File: src/rtl/uart_pkg.sv
// Shared UART definitions: receiver FSM encoding, line levels and the bit-vote helper.
package uart_pkg;

  typedef enum logic [2:0] {
    ST_IDLE      = 3'd0,
    ST_START     = 3'd1,
    ST_DATA      = 3'd2,
    ST_PARITY    = 3'd3,
    ST_STOP      = 3'd4,
    ST_WAIT_HIGH = 3'd5
  } uart_state_e;

  localparam logic IDLE_LEVEL  = 1'b1;
  localparam logic START_LEVEL = 1'b0;
  localparam logic STOP_LEVEL  = 1'b1;

  function automatic logic majority3(input logic a, input logic b, input logic c);
    return (a & b) | (a & c) | (b & c);
  endfunction

endpackage

File: src/rtl/uart_baud_tick.sv
// Oversampling tick generator: one-clock pulse every DIV clocks while enabled; clr restarts the phase.
module uart_baud_tick #(
  parameter int unsigned DIV = 1
) (
  input  logic clk,
  input  logic rst_n,
  input  logic en,
  input  logic clr,
  output logic tick
);

  localparam int unsigned CW = (DIV > 1) ? $clog2(DIV) : 1;
  localparam logic [CW-1:0] LAST = CW'(DIV - 1);

  logic [CW-1:0] cnt_q, cnt_d;
  logic          tick_q, tick_d;

  always_comb begin
    cnt_d  = cnt_q;
    tick_d = 1'b0;
    if (clr) begin
      cnt_d = '0;
    end else if (en) begin
      if (cnt_q == LAST) begin
        cnt_d  = '0;
        tick_d = 1'b1;
      end else begin
        cnt_d = cnt_q + CW'(1);
      end
    end
  end

  always_ff @(posedge clk or negedge rst_n) begin
    if (!rst_n) begin
      cnt_q  <= '0;
      tick_q <= 1'b0;
    end else begin
      cnt_q  <= cnt_d;
      tick_q <= tick_d;
    end
  end

  assign tick = tick_q;

endmodule

File: src/rtl/uart_rx_oversampled.sv
// 8N1 UART receiver with oversampled 3-sample majority voting and a valid/ready holding register.
// Optional even-parity bit and parity_err output enabled by defining UART_RX_PARITY_EN.
module uart_rx_oversampled
  import uart_pkg::*;
#(
  parameter int unsigned CLK_FREQ   = 100_000_000,
  parameter int unsigned BAUD_RATE  = 115_200,
  parameter int unsigned OVERSAMPLE = 16,
  parameter int unsigned DATA_BITS  = 8
) (
  input  logic                 clk,
  input  logic                 rst_n,
  input  logic                 rx,
  output logic [DATA_BITS-1:0] rx_data,
  output logic                 rx_valid,
  input  logic                 rx_ready,
  output logic                 frame_err,
  output logic                 overrun,
`ifdef UART_RX_PARITY_EN
  output logic                 parity_err,
`endif
  output logic                 busy
);

  localparam int unsigned TICK_RAW = CLK_FREQ / (BAUD_RATE * OVERSAMPLE);
  localparam int unsigned TICK_DIV = (TICK_RAW < 1) ? 1 : TICK_RAW;
  localparam int unsigned OSW      = $clog2(OVERSAMPLE);
  localparam int unsigned IDXW     = (DATA_BITS > 1) ? $clog2(DATA_BITS) : 1;

  localparam logic [OSW-1:0]  SAMP0    = OSW'(OVERSAMPLE / 2 - 1);
  localparam logic [OSW-1:0]  SAMP1    = OSW'(OVERSAMPLE / 2);
  localparam logic [OSW-1:0]  SAMP2    = OSW'(OVERSAMPLE / 2 + 1);
  localparam logic [OSW-1:0]  OS_LAST  = OSW'(OVERSAMPLE - 1);
  localparam logic [IDXW-1:0] IDX_LAST = IDXW'(DATA_BITS - 1);

  uart_state_e state_q, state_d;

  logic                 rx_meta_q, rx_sync_q;
  logic [OSW-1:0]       os_cnt_q, os_cnt_d;
  logic [IDXW-1:0]      bit_idx_q, bit_idx_d;
  logic                 samp0_q, samp0_d, samp1_q, samp1_d;
  logic [DATA_BITS-1:0] shift_q, shift_d;
  logic [DATA_BITS-1:0] data_q, data_d;
  logic                 valid_q, valid_d;
  logic                 frame_err_q, frame_err_d;
  logic                 overrun_q, overrun_d;
  logic                 busy_q, busy_d;
  logic                 par_bit_q, par_bit_d;
  logic                 par_err_q, par_err_d;

  logic tick, decide_c, bit_end_c, bit_val_c, frame_good_c;

  uart_baud_tick #(.DIV(TICK_DIV)) u_tick (
    .clk   (clk),
    .rst_n (rst_n),
    .en    (state_q != ST_IDLE),
    .clr   (state_q == ST_IDLE),
    .tick  (tick)
  );

  assign decide_c     = tick && (os_cnt_q == SAMP2);
  assign bit_end_c    = tick && (os_cnt_q == OS_LAST);
  assign bit_val_c    = majority3(samp0_q, samp1_q, rx_sync_q);
  assign frame_good_c = (state_q == ST_STOP) && decide_c && (bit_val_c == STOP_LEVEL);

  // Two-flop synchronizer; the line idles high so the flops reset to the idle level.
  always_ff @(posedge clk or negedge rst_n) begin
    if (!rst_n) begin
      rx_meta_q <= IDLE_LEVEL;
      rx_sync_q <= IDLE_LEVEL;
    end else begin
      rx_meta_q <= rx;
      rx_sync_q <= rx_meta_q;
    end
  end

  always_ff @(posedge clk or negedge rst_n) begin
    if (!rst_n) state_q <= ST_IDLE;
    else        state_q <= state_d;
  end

  // Stop is resolved at mid-bit so the next start edge can be caught early.
  always_comb begin
    state_d = state_q;
    case (state_q)
      ST_IDLE:      if (rx_sync_q == START_LEVEL) state_d = ST_START;
      ST_START: begin
        if (decide_c && (bit_val_c == IDLE_LEVEL)) state_d = ST_IDLE;
        else if (bit_end_c)                        state_d = ST_DATA;
      end
      ST_DATA: begin
        if (bit_end_c && (bit_idx_q == IDX_LAST)) begin
`ifdef UART_RX_PARITY_EN
          state_d = ST_PARITY;
`else
          state_d = ST_STOP;
`endif
        end
      end
`ifdef UART_RX_PARITY_EN
      ST_PARITY:    if (bit_end_c) state_d = ST_STOP;
`endif
      ST_STOP:      if (decide_c) state_d = (bit_val_c == STOP_LEVEL) ? ST_IDLE : ST_WAIT_HIGH;
      ST_WAIT_HIGH: if (rx_sync_q == IDLE_LEVEL) state_d = ST_IDLE;
      default:      state_d = ST_IDLE;
    endcase
  end

  always_comb begin
    os_cnt_d    = os_cnt_q;
    bit_idx_d   = bit_idx_q;
    samp0_d     = samp0_q;
    samp1_d     = samp1_q;
    shift_d     = shift_q;
    par_bit_d   = par_bit_q;
    data_d      = data_q;
    valid_d     = valid_q;
    par_err_d   = par_err_q;
    frame_err_d = 1'b0;
    overrun_d   = 1'b0;
    busy_d      = (state_d != ST_IDLE);

    if (state_q == ST_IDLE)  os_cnt_d = '0;
    else if (tick)           os_cnt_d = (os_cnt_q == OS_LAST) ? '0 : os_cnt_q + OSW'(1);
    if (tick && (os_cnt_q == SAMP0)) samp0_d = rx_sync_q;
    if (tick && (os_cnt_q == SAMP1)) samp1_d = rx_sync_q;

    if (state_q == ST_START)                bit_idx_d = '0;
    if ((state_q == ST_DATA) && bit_end_c)  bit_idx_d = bit_idx_q + IDXW'(1);
    if ((state_q == ST_DATA) && decide_c)   shift_d   = {bit_val_c, shift_q[DATA_BITS-1:1]};
    if ((state_q == ST_PARITY) && decide_c) par_bit_d = bit_val_c;

    if ((state_q == ST_STOP) && decide_c && (bit_val_c != STOP_LEVEL)) frame_err_d = 1'b1;

    // A good frame may load in the same clock the old byte is accepted.
    if (frame_good_c) begin
      if (!valid_q || rx_ready) begin
        data_d    = shift_q;
        valid_d   = 1'b1;
        par_err_d = (^shift_q) ^ par_bit_q;
      end else begin
        overrun_d = 1'b1;
      end
    end else if (valid_q && rx_ready) begin
      valid_d = 1'b0;
    end
  end

  always_ff @(posedge clk or negedge rst_n) begin
    if (!rst_n) begin
      os_cnt_q    <= '0;
      bit_idx_q   <= '0;
      samp0_q     <= IDLE_LEVEL;
      samp1_q     <= IDLE_LEVEL;
      shift_q     <= '0;
      par_bit_q   <= 1'b0;
      data_q      <= '0;
      valid_q     <= 1'b0;
      par_err_q   <= 1'b0;
      frame_err_q <= 1'b0;
      overrun_q   <= 1'b0;
      busy_q      <= 1'b0;
    end else begin
      os_cnt_q    <= os_cnt_d;
      bit_idx_q   <= bit_idx_d;
      samp0_q     <= samp0_d;
      samp1_q     <= samp1_d;
      shift_q     <= shift_d;
      par_bit_q   <= par_bit_d;
      data_q      <= data_d;
      valid_q     <= valid_d;
      par_err_q   <= par_err_d;
      frame_err_q <= frame_err_d;
      overrun_q   <= overrun_d;
      busy_q      <= busy_d;
    end
  end

  assign rx_data   = data_q;
  assign rx_valid  = valid_q;
  assign frame_err = frame_err_q;
  assign overrun   = overrun_q;
  assign busy      = busy_q;
`ifdef UART_RX_PARITY_EN
  assign parity_err = par_err_q;
`else
  logic unused_par;
  assign unused_par = par_err_q ^ par_bit_q;
`endif

endmodule

File: config.mk
export PLATFORM = ihp-sg13g2
export DESIGN_NAME = uart_rx_oversampled
export DESIGN_NICKNAME = d
export VERILOG_FILES = /design/src/rtl/uart_pkg.sv /design/src/rtl/uart_baud_tick.sv /design/src/rtl/uart_rx_oversampled.sv
export SDC_FILE = /design/constraint.sdc
export NUM_CORES = 1
export LEC_CHECK = 0
export BUFFER_PORTS_ARGS = -buffer_cell sg13g2_buf_2
export CORE_MARGIN = 18
export CORE_UTILIZATION = 45
export DETAILED_ROUTE_END_ITERATION = 8
export SETUP_SLACK_MARGIN = 0.15
export SLEW_MARGIN = 20
export SYNTH_ARGS = -nofsm -noshare
export SYNTH_HDL_FRONTEND = slang
export SYNTH_SLANG_ARGS = --single-unit
File: constraint.sdc
create_clock -name clk -period 1.8 [get_ports clk]
set_clock_uncertainty 0.1 [all_clocks]
set_input_delay 0.27 -clock clk [delete_from_list [all_inputs] [get_ports clk]]
set_output_delay 0.27 -clock clk [all_outputs]
set_load 0.02 [all_outputs]
==> impl_metrics.yaml, run 1 <==
final_layout:
  final_core_util: 0.508
  finish.net_count: 194
  drive_gt1_frac: 0.164
  area_growth_pct: 7.08
  fin_cells: 195
  antenna_cells: 0
  seqCellArea_um2: 2010
  fillers: 405
  multi_input_area_um2: 1240
die:
  start_util: 0.474
  dieArea_um2: 15100
  die_x_um: 123
  boundaryPins: 16
  dieHeight_um: 123
  core_um2: 7190
  num_tap_cells: 0
  rows: 22
cts:
  htreeDepth: 3
  clock_sink_count: 41
  cts_repair_resize_count: 0
  clockRootBuffer: "buf_4"
  clk_latency_ns: 0.22
  clkSlewWorstSetupHoldPaths_ns: 0.04
  clockBufferDepth: 2
  postCtsSetupRepairBufs: 0
  cts_buffers: 9
  cts_hold_buf: 0
  cts_tree: "done"
synth:
  synth_cell_types: 30
  synth_comb_area_leader: "simple AND/OR/NAND/NOR gates"
  synth_top_flop_cell: "dfrbpq_1"
  yosys.area_share.simple: 0.173
  synth_common_cells: "dfrbpq_1, mux2_1, nor2_1"
  seq_area_frac_synth: 0.589
  synth_warnings: 1
  syn_inst: 161
  synth_fp_nets: 165
  synth_top_area_cell: "dfrbpq_1"
  synth_xor_xnor_area_share: 0.0383
  synth.area.mux_share: 0.0958
  synth.top_cell.area_share: 0.589
  yosysMostFrequentCell: "dfrbpq_1"
  avgSynthCellArea_um2: 21.2
  synth.area.top_cells: "dfrbpq_1, mux2_1, nor2_1"
  synth_compound_area_frac: 0.0570
  yosys_register_bits: 41
  syn_area_um2: 3410
placed_design:
  dp.cells: 179
  dpl.hpwl_um: 3660
  globalplace.congestion: 0.449
  port_buffers: 15
timing:
  grt_setup_unrepaired: "no"
  drv_fanout: 0
  setup_viol: 0
  period_share: 0.742
  slew_headroom: 0.874
  final.min_clock_period_ns: 1.34
  max_freq_mhz: 749
  worst_pin_slew_ns: 0.317
  setup-tns-final_ns: 0
  hold_viol_final: 0
  slew_viol_final: 0
setup_path:
  required_ns: 1.79
  crit_fanout: 7
  end_kind: "flop"
  critPathKind: "reg2reg"
  path_delay_family: "simple AND/OR/NAND/NOR gates"
  crit_chain: "buf_1, and4_2, nand4_1, or2_1, o21ai_1"
  cp_slowest_stage_delay_ns: 0.31
  rrSetupSlack_ns: 0.46
  start_kind: "flop"
  crit_buf_inv: 1
  slowest_stage: "nand4_1"
  cp.arrival_ns: 1.33
routing:
  wl_per_cell_um: 25.3
  firstDrtPassIters: 4
  wl_metal4_um: 102
  wl_metal2_um: 2900
  drcViolationCount: 0
  vias: 1250
  vias_per_cell: 6.41
  route.metal3.wl_um: 1930
  drt_wl_total_um: 4940
  drt_iter0_markers: 81
  drt.antenna.violating_nets: 0
  top_layer: "Metal4"
grt:
  antenna_found_initial: 0
  grt_max_degree: 9
  grt_overflow: 0
  grt_first_pass_wirelength_um: 8360
  grt_pass1_vias: 1296
  track_usage: 0.0488
pwr:
  seqPwrFrac: 0.726
  p_clk_frac: 0.212
  internal-power_w: 0.00156
  ir_worst_vdd_mv: 3.30
  switching_share: 0.170
  p_sw_w: 0.000319
  power_density_nw_per_um2: 516
  pwr-share-comb: 0.062
  fin_total_pwr_w: 0.00188
  leakagePower_nw: 238
min_path:
  hp-class: "in2reg"
status:
  status: "complete, no violations"
flow_run:
  max_cap_viol_count: 0
metal layers:
layer | vias to the layer above | track usage
Metal1 | 655 | -
Metal2 | 568 | 0.137
Metal3 | 27 | 0.0675
Metal4 | 0 | 0
Metal5 | - | 0
final cells by class:
cell class	count	area share
Timing Repair Buffer	24	0.0557
Clock buffer	9	0.0358
Clock inverter	7	0.0104
Inverter	5	0.00746
Multi-Input combinational cell	109	0.340
Sequential cell	41	0.550
registers in the layout (all words and copies together) (netlist names):
register / count
rx_data: 8
u_tick.cnt_q: 6
rx_meta_q: 1
frame_err: 1
samp0_q: 1
samp1_q: 1
os_cnt_q: 4
bit_idx_q: 3
state_q: 3
shift_q: 8
overrun: 1
rx_valid: 1
busy: 1
rx_sync_q: 1
u_tick.tick: 1
final timing paths:
kind | from | to | cells after the start
max | os_cnt_q[0] | state_q[2] | 5
min | rx | rx_meta_q | 2
max reg2reg | os_cnt_q[0] | state_q[2] | 5
min reg2reg | rx_meta_q | rx_sync_q | 0
max in group asynchronous | rst_n | u_tick.cnt_q[1] | 3
min in group asynchronous | rst_n | rx_data[6] | 1
placed cells by master, fill, tap and decap left out, types with 3 or more instances in the layout:
| cell type | count |
|---|---|
| xor2_1 | 6 |
| o21ai_1 | 10 |
| nand3_1 | 8 |
| mux2_1 | 18 |
| nand2_1 | 7 |
| a21oi_1 | 4 |
| nor4_1 | 4 |
| a21o_1 | 3 |
| inv_1 | 12 |
| xnor2_1 | 3 |
| nand2b_1 | 9 |
| buf_2 | 16 |
| nor2_1 | 14 |
| dfrbpq_1 | 41 |
| buf_4 | 9 |
| buf_1 | 8 |
| nand4_1 | 4 |
power groups by stage:
stage / Combinational (W) / Clock, W / Sequential (W)
2_1_floorplan: 0.0000855 / 0 / 0.00137
3_3_place_gp: 0.000106 / 0 / 0.00137
3_5_place_dp: 0.000116 / 0 / 0.00138
4_1_cts: 0.000117 / 0.000412 / 0.00137
5_1_grt: 0.000132 / 0.000450 / 0.00137
6_report: 0.000117 / 0.000400 / 0.00137
cell families after synthesis:
| kind of cell | after synthesis |
|---|---|
| AO/OA/AOI/OAI | 19 |
| flip-flops | 41 |
| AND/OR/NAND/NOR | 63 |
| multiplexers | 18 |
| XOR/XNOR | 9 |
| buffers and inverters | 11 |
stage by stage:
stage               hold slack (ns)  instance area (µm²)  setup slack (ns)
floorplan                    0.0836                 3410             0.680
global placement             0.0853                 3480             0.517
detailed placement           0.0845                 3480             0.496
CTS                          0.0387                 3650             0.469
global route                 0.0258                 3650             0.335
finish                       0.0495                 3650             0.464
No activity file was read; power rests on OpenSTA's default activity.
==> run 2: changes to the inputs <==
==> constraint.sdc (replaced) <==
create_clock -name clk -period 1.4 [get_ports clk]
set_clock_uncertainty 0.1 [all_clocks]
set_input_delay 0.21 -clock clk [delete_from_list [all_inputs] [get_ports clk]]
set_output_delay 0.21 -clock clk [all_outputs]
set_load 0.02 [all_outputs]
==> impl_metrics.yaml, run 2 (same netlist as run 1, synthesis figures left out) <==
status:
  status: "complete, no violations"
placed_design:
  port_buffers: 15
  globalplace.congestion: 0.456
  dpl.hpwl_um: 3700
  placement.cell_area_um2: 3500
die:
  start_util: 0.474
  dieArea_um2: 15100
  core_um2: 7190
  num_tap_cells: 0
  dieHeight_um: 123
  rows: 22
  boundaryPins: 16
  die_x_um: 123
routing:
  wl_metal4_um: 145
  route.metal3.wl_um: 2010
  drcViolationCount: 0
  wl_per_cell_um: 24.9
  firstDrtPassIters: 4
  wl_metal2_um: 2870
  drt_wl_total_um: 5030
  vias: 1296
  drt.antenna.violating_nets: 0
  drt_iter0_markers: 61
  vias_per_cell: 6.42
final_layout:
  drive_gt1_frac: 0.193
  layout_commonest_cell: "dfrbpq_1"
  fin_area_um2: 3720
  finish.net_count: 201
  antenna_cells: 0
  final_cell_mix: "dfrbpq_1, mux2_1, buf_2, nor2_1, buf_1"
  area_growth_pct: 9.32
cts:
  clk_latency_ns: 0.22
  clockBufferDepth: 2
  cts_tree: "done"
  htreeDepth: 3
  clkSlewWorstSetupHoldPaths_ns: 0.05
  cts_buffers: 9
  clockRootBuffer: "buf_4"
  clock_sink_count: 41
setup_path:
  reg2reg_to: "rx_data[4]"
  crit_end: "rx_data[4]"
  required_ns: 1.41
  r2r-start: "os_cnt_q[1]"
  cp.arrival_ns: 1.20
  crit_fanout: 8
  rrSetupSlack_ns: 0.21
  reg2reg_depth: 4
  start_kind: "flop"
  startpoint: "os_cnt_q[1]"
  end_kind: "flop"
  critPathKind: "reg2reg"
grt:
  antenna_found_initial: 0
  track_usage: 0.0476
  grt_max_degree: 9
  grt_first_pass_wirelength_um: 8010
  grt_pass1_vias: 1315
  grt_overflow: 0
timing:
  grt_setup_unrepaired: "no"
  setup-tns-final_ns: 0
  hold_viol_final: 0
  slew_viol_final: 0
  final.min_clock_period_ns: 1.19
  worst_pin_slew_ns: 0.245
  max_freq_mhz: 839
  period_share: 0.851
  hold_slack_ns: 0.0947
  drv_fanout: 0
  slew_headroom: 0.902
  setup_viol: 0
pwr:
  fin_total_pwr_w: 0.00244
  ir_worst_vdd_mv: 5.50
  leakagePower_nw: 234
  power_density_nw_per_um2: 654
min_path:
  hp-class: "reg2reg"
flow_run:
  max_cap_viol_count: 0
run 2: changes by cell type in the layout (fill, tap and decap cells not counted):
cell / delta
and4_1: -1
and4_2: +1
buf_1: +6
dfrbpq_1: -5
dfrbpq_2: +5
dlygate4sd3_1: +1
nand2b_1: -1
nand2b_2: +1
run 2: where the power goes:
group          internal [W]  switching [W]
Clock              0.000251       0.000274
Sequential          0.00169      0.0000685
Combinational     0.0000694      0.0000840
Total               0.00201       0.000426
run 2: worst max-delay path, stage by stage (launching register included):
cell and delay, ns:
dfrbpq_2 0.21, nor2_2 0.08, and4_2 0.20, and4_2 0.29
mux2_1 0.19
run 2: through the flow:
step | utilization | setup WS (ns) | cells
2_1_floorplan | - | 0.280 | 161
3_3_place_gp | 0.487 | 0.150 | 182
3_5_place_dp | 0.487 | 0.0780 | 182
4_1_cts | 0.513 | 0.154 | 199
5_1_grt | 0.518 | 0.146 | 202
6_report | 0.518 | 0.208 | 202
run 2: layout make-up:
cell class / count / area, µm²
clock buffer: 9 / 131
clock inverter: 7 / 38.1
fill: 397 / 3460
inverter: 5 / 27.2
multi-input combinational: 109 / 1250
sequential: 41 / 2020
timing repair buffer: 31 / 263
run 2: worst min-delay path by stage:
stage,startpoint,end,slack [ns],cells past startpoint
2_1_floorplan,rx_meta_q,rx_sync_q,0.08,0
6_report,rx_meta_q,rx_sync_q,0.09,0
4_1_cts,rst_n,shift_q[5],0.09,1
3_3_place_gp,rx_meta_q,rx_sync_q,0.08,0
5_1_grt,rx_ready,overrun,0.08,3
3_5_place_dp,rx_meta_q,rx_sync_q,0.09,0
run 2: metal layers:
| metal | part of all wire | GRT usage |
|---|---|---|
| Metal5 | 0 | 0 |
| Metal4 | 0.029 | 0 |
| Metal3 | 0.40 | 0.0689 |
| Metal2 | 0.57 | 0.129 |
run 2: timing repair:
item                       CTS  global route
hold endpoints to repair     1             0
setup endpoints to repair    8            10
gates resized for setup      1             6
hold buffers                 1             0
setup buffers                0             3
pin swaps                    1             2
==> run 3: changes to the inputs <==
--- a/config.mk
+++ b/config.mk
@@ -6,7 +6,7 @@
 export NUM_CORES = 1
 export LEC_CHECK = 0
 export BUFFER_PORTS_ARGS = -buffer_cell sg13g2_buf_2
-export CORE_MARGIN = 18
+export CORE_MARGIN = 20
 export CORE_UTILIZATION = 45
 export DETAILED_ROUTE_END_ITERATION = 8
 export SETUP_SLACK_MARGIN = 0.15
==> impl_metrics.yaml, run 3 (same netlist as run 1, synthesis figures left out) <==
setup_path:
  cp.arrival_ns: 1.21
  startpoint: "os_cnt_q[1]"
  required_ns: 1.41
  r2r-start: "os_cnt_q[1]"
  crit_fanout: 8
  end_kind: "flop"
  rrSetupSlack_ns: 0.20
  critPathKind: "reg2reg"
  start_kind: "flop"
  crit_end: "rx_data[5]"
  reg2reg_to: "rx_data[5]"
  reg2reg_depth: 4
cts:
  clock_sink_count: 41
  clockRootBuffer: "buf_4"
  htreeDepth: 3
  clockBufferDepth: 2
  cts_buffers: 9
  clkSlewWorstSetupHoldPaths_ns: 0.04
  postCtsSetupRepairBufs: 0
  clk_latency_ns: 0.22
  cts_tree: "done"
routing:
  wl_per_cell_um: 25.5
  drcViolationCount: 0
  drt.antenna.violating_nets: 0
  drt_iter0_markers: 53
  vias_per_cell: 6.24
  vias: 1247
  firstDrtPassIters: 4
  drt_wl_total_um: 5100
pwr:
  fin_total_pwr_w: 0.00242
  leakagePower_nw: 235
  ir_worst_vdd_mv: 9.74
  power_density_nw_per_um2: 654
grt:
  antenna_found_initial: 0
  grt_max_degree: 9
  grt_overflow: 0
  track_usage: 0.0462
  grt_first_pass_wirelength_um: 8090
  grt_pass1_vias: 1296
die:
  start_util: 0.474
  dieHeight_um: 127
  rows: 22
  boundaryPins: 16
  dieArea_um2: 16100
  num_tap_cells: 0
  die_x_um: 127
  core_um2: 7190
timing:
  grt_setup_unrepaired: "no"
  setup-tns-final_ns: 0
  hold_viol_final: 0
  slew_headroom: 0.895
  max_freq_mhz: 831
  period_share: 0.859
  slew_viol_final: 0
  setup_viol: 0
  final.min_clock_period_ns: 1.20
  worst_pin_slew_ns: 0.264
  drv_fanout: 0
status:
  status: "complete, no violations"
final_layout:
  layout_commonest_cell: "dfrbpq_1"
  drive_gt1_frac: 0.180
  multi_input_area_um2: 1240
  final_cell_mix: "dfrbpq_1, mux2_1, buf_2, nor2_1, buf_1"
  antenna_cells: 0
  fillers: 400
  seqCellArea_um2: 2020
  finish.net_count: 199
  area_growth_pct: 8.63
placed_design:
  port_buffers: 15
  dpl.hpwl_um: 3780
  globalplace.congestion: 0.463
flow_run:
  max_cap_viol_count: 0
min_path:
  hp-class: "reg2reg"
==> run 3: report_power, final <==
part	switching, W	internal [W]	total [W]
clock network	0.000265	0.000251	0.000516
registers	0.0000636	0.00169	0.00175
logic	0.0000798	0.0000699	0.000150
total	0.000408	0.00201	0.00242
==> run 3: layout make-up <==
type / count / area share
clock buffers: 9 / 0.0353
multi-input cells: 109 / 0.336
repair buffers: 29 / 0.0667
inverters: 5 / 0.00735
clock inverters: 7 / 0.0103
flip-flops and latches: 41 / 0.545
==> run 3: worst min-delay path by stage <==
stage          slack, ns  cells past startpoint   endpoint      start
6_report             0.1                      0  rx_sync_q  rx_meta_q
5_1_grt              0.1                      3    overrun   rx_ready
4_1_cts              0.1                      3    overrun   rx_ready
3_5_place_dp        0.08                      0  rx_sync_q  rx_meta_q
3_3_place_gp        0.09                      0  rx_sync_q  rx_meta_q
2_1_floorplan       0.08                      0  rx_sync_q  rx_meta_q
==> run 3: layer usage <==
layer	GRT usage	wire length (µm)
Metal2	0.126	2960
Metal3	0.0664	2020
Metal4	0	118
Metal5	0	0
==> run 3: stage by stage <==
step / hold slack (ns) / setup slack (ns) / cell area, µm² / std cells / utilization
after floorplan: 0.0836 / 0.280 / 3410 / 161 / -
after global placement: 0.0856 / 0.150 / 3510 / 183 / 0.488
after detailed placement: 0.0848 / 0.118 / 3510 / 183 / 0.488
after CTS: 0.0977 / 0.157 / 3690 / 200 / 0.514
after global routing: 0.0997 / 0.152 / 3700 / 200 / 0.515
final: 0.0964 / 0.197 / 3700 / 200 / 0.515
==> run 3: worst max-delay path, cell delays in order, from the launching register on <==
cell and delay (ns):
dfrbpq_2 0.22, nor2_2 0.09, and4_2 0.22, and4_2 0.27, mux2_1 0.19
==> run 3: what timing repair did <==
item                                   CTS  global route
endpoints found under the hold margin    1             0
hold buffers                             1             0
gates resized for setup                  1             4
pin swaps                                0             1
setup endpoints to repair                8            11
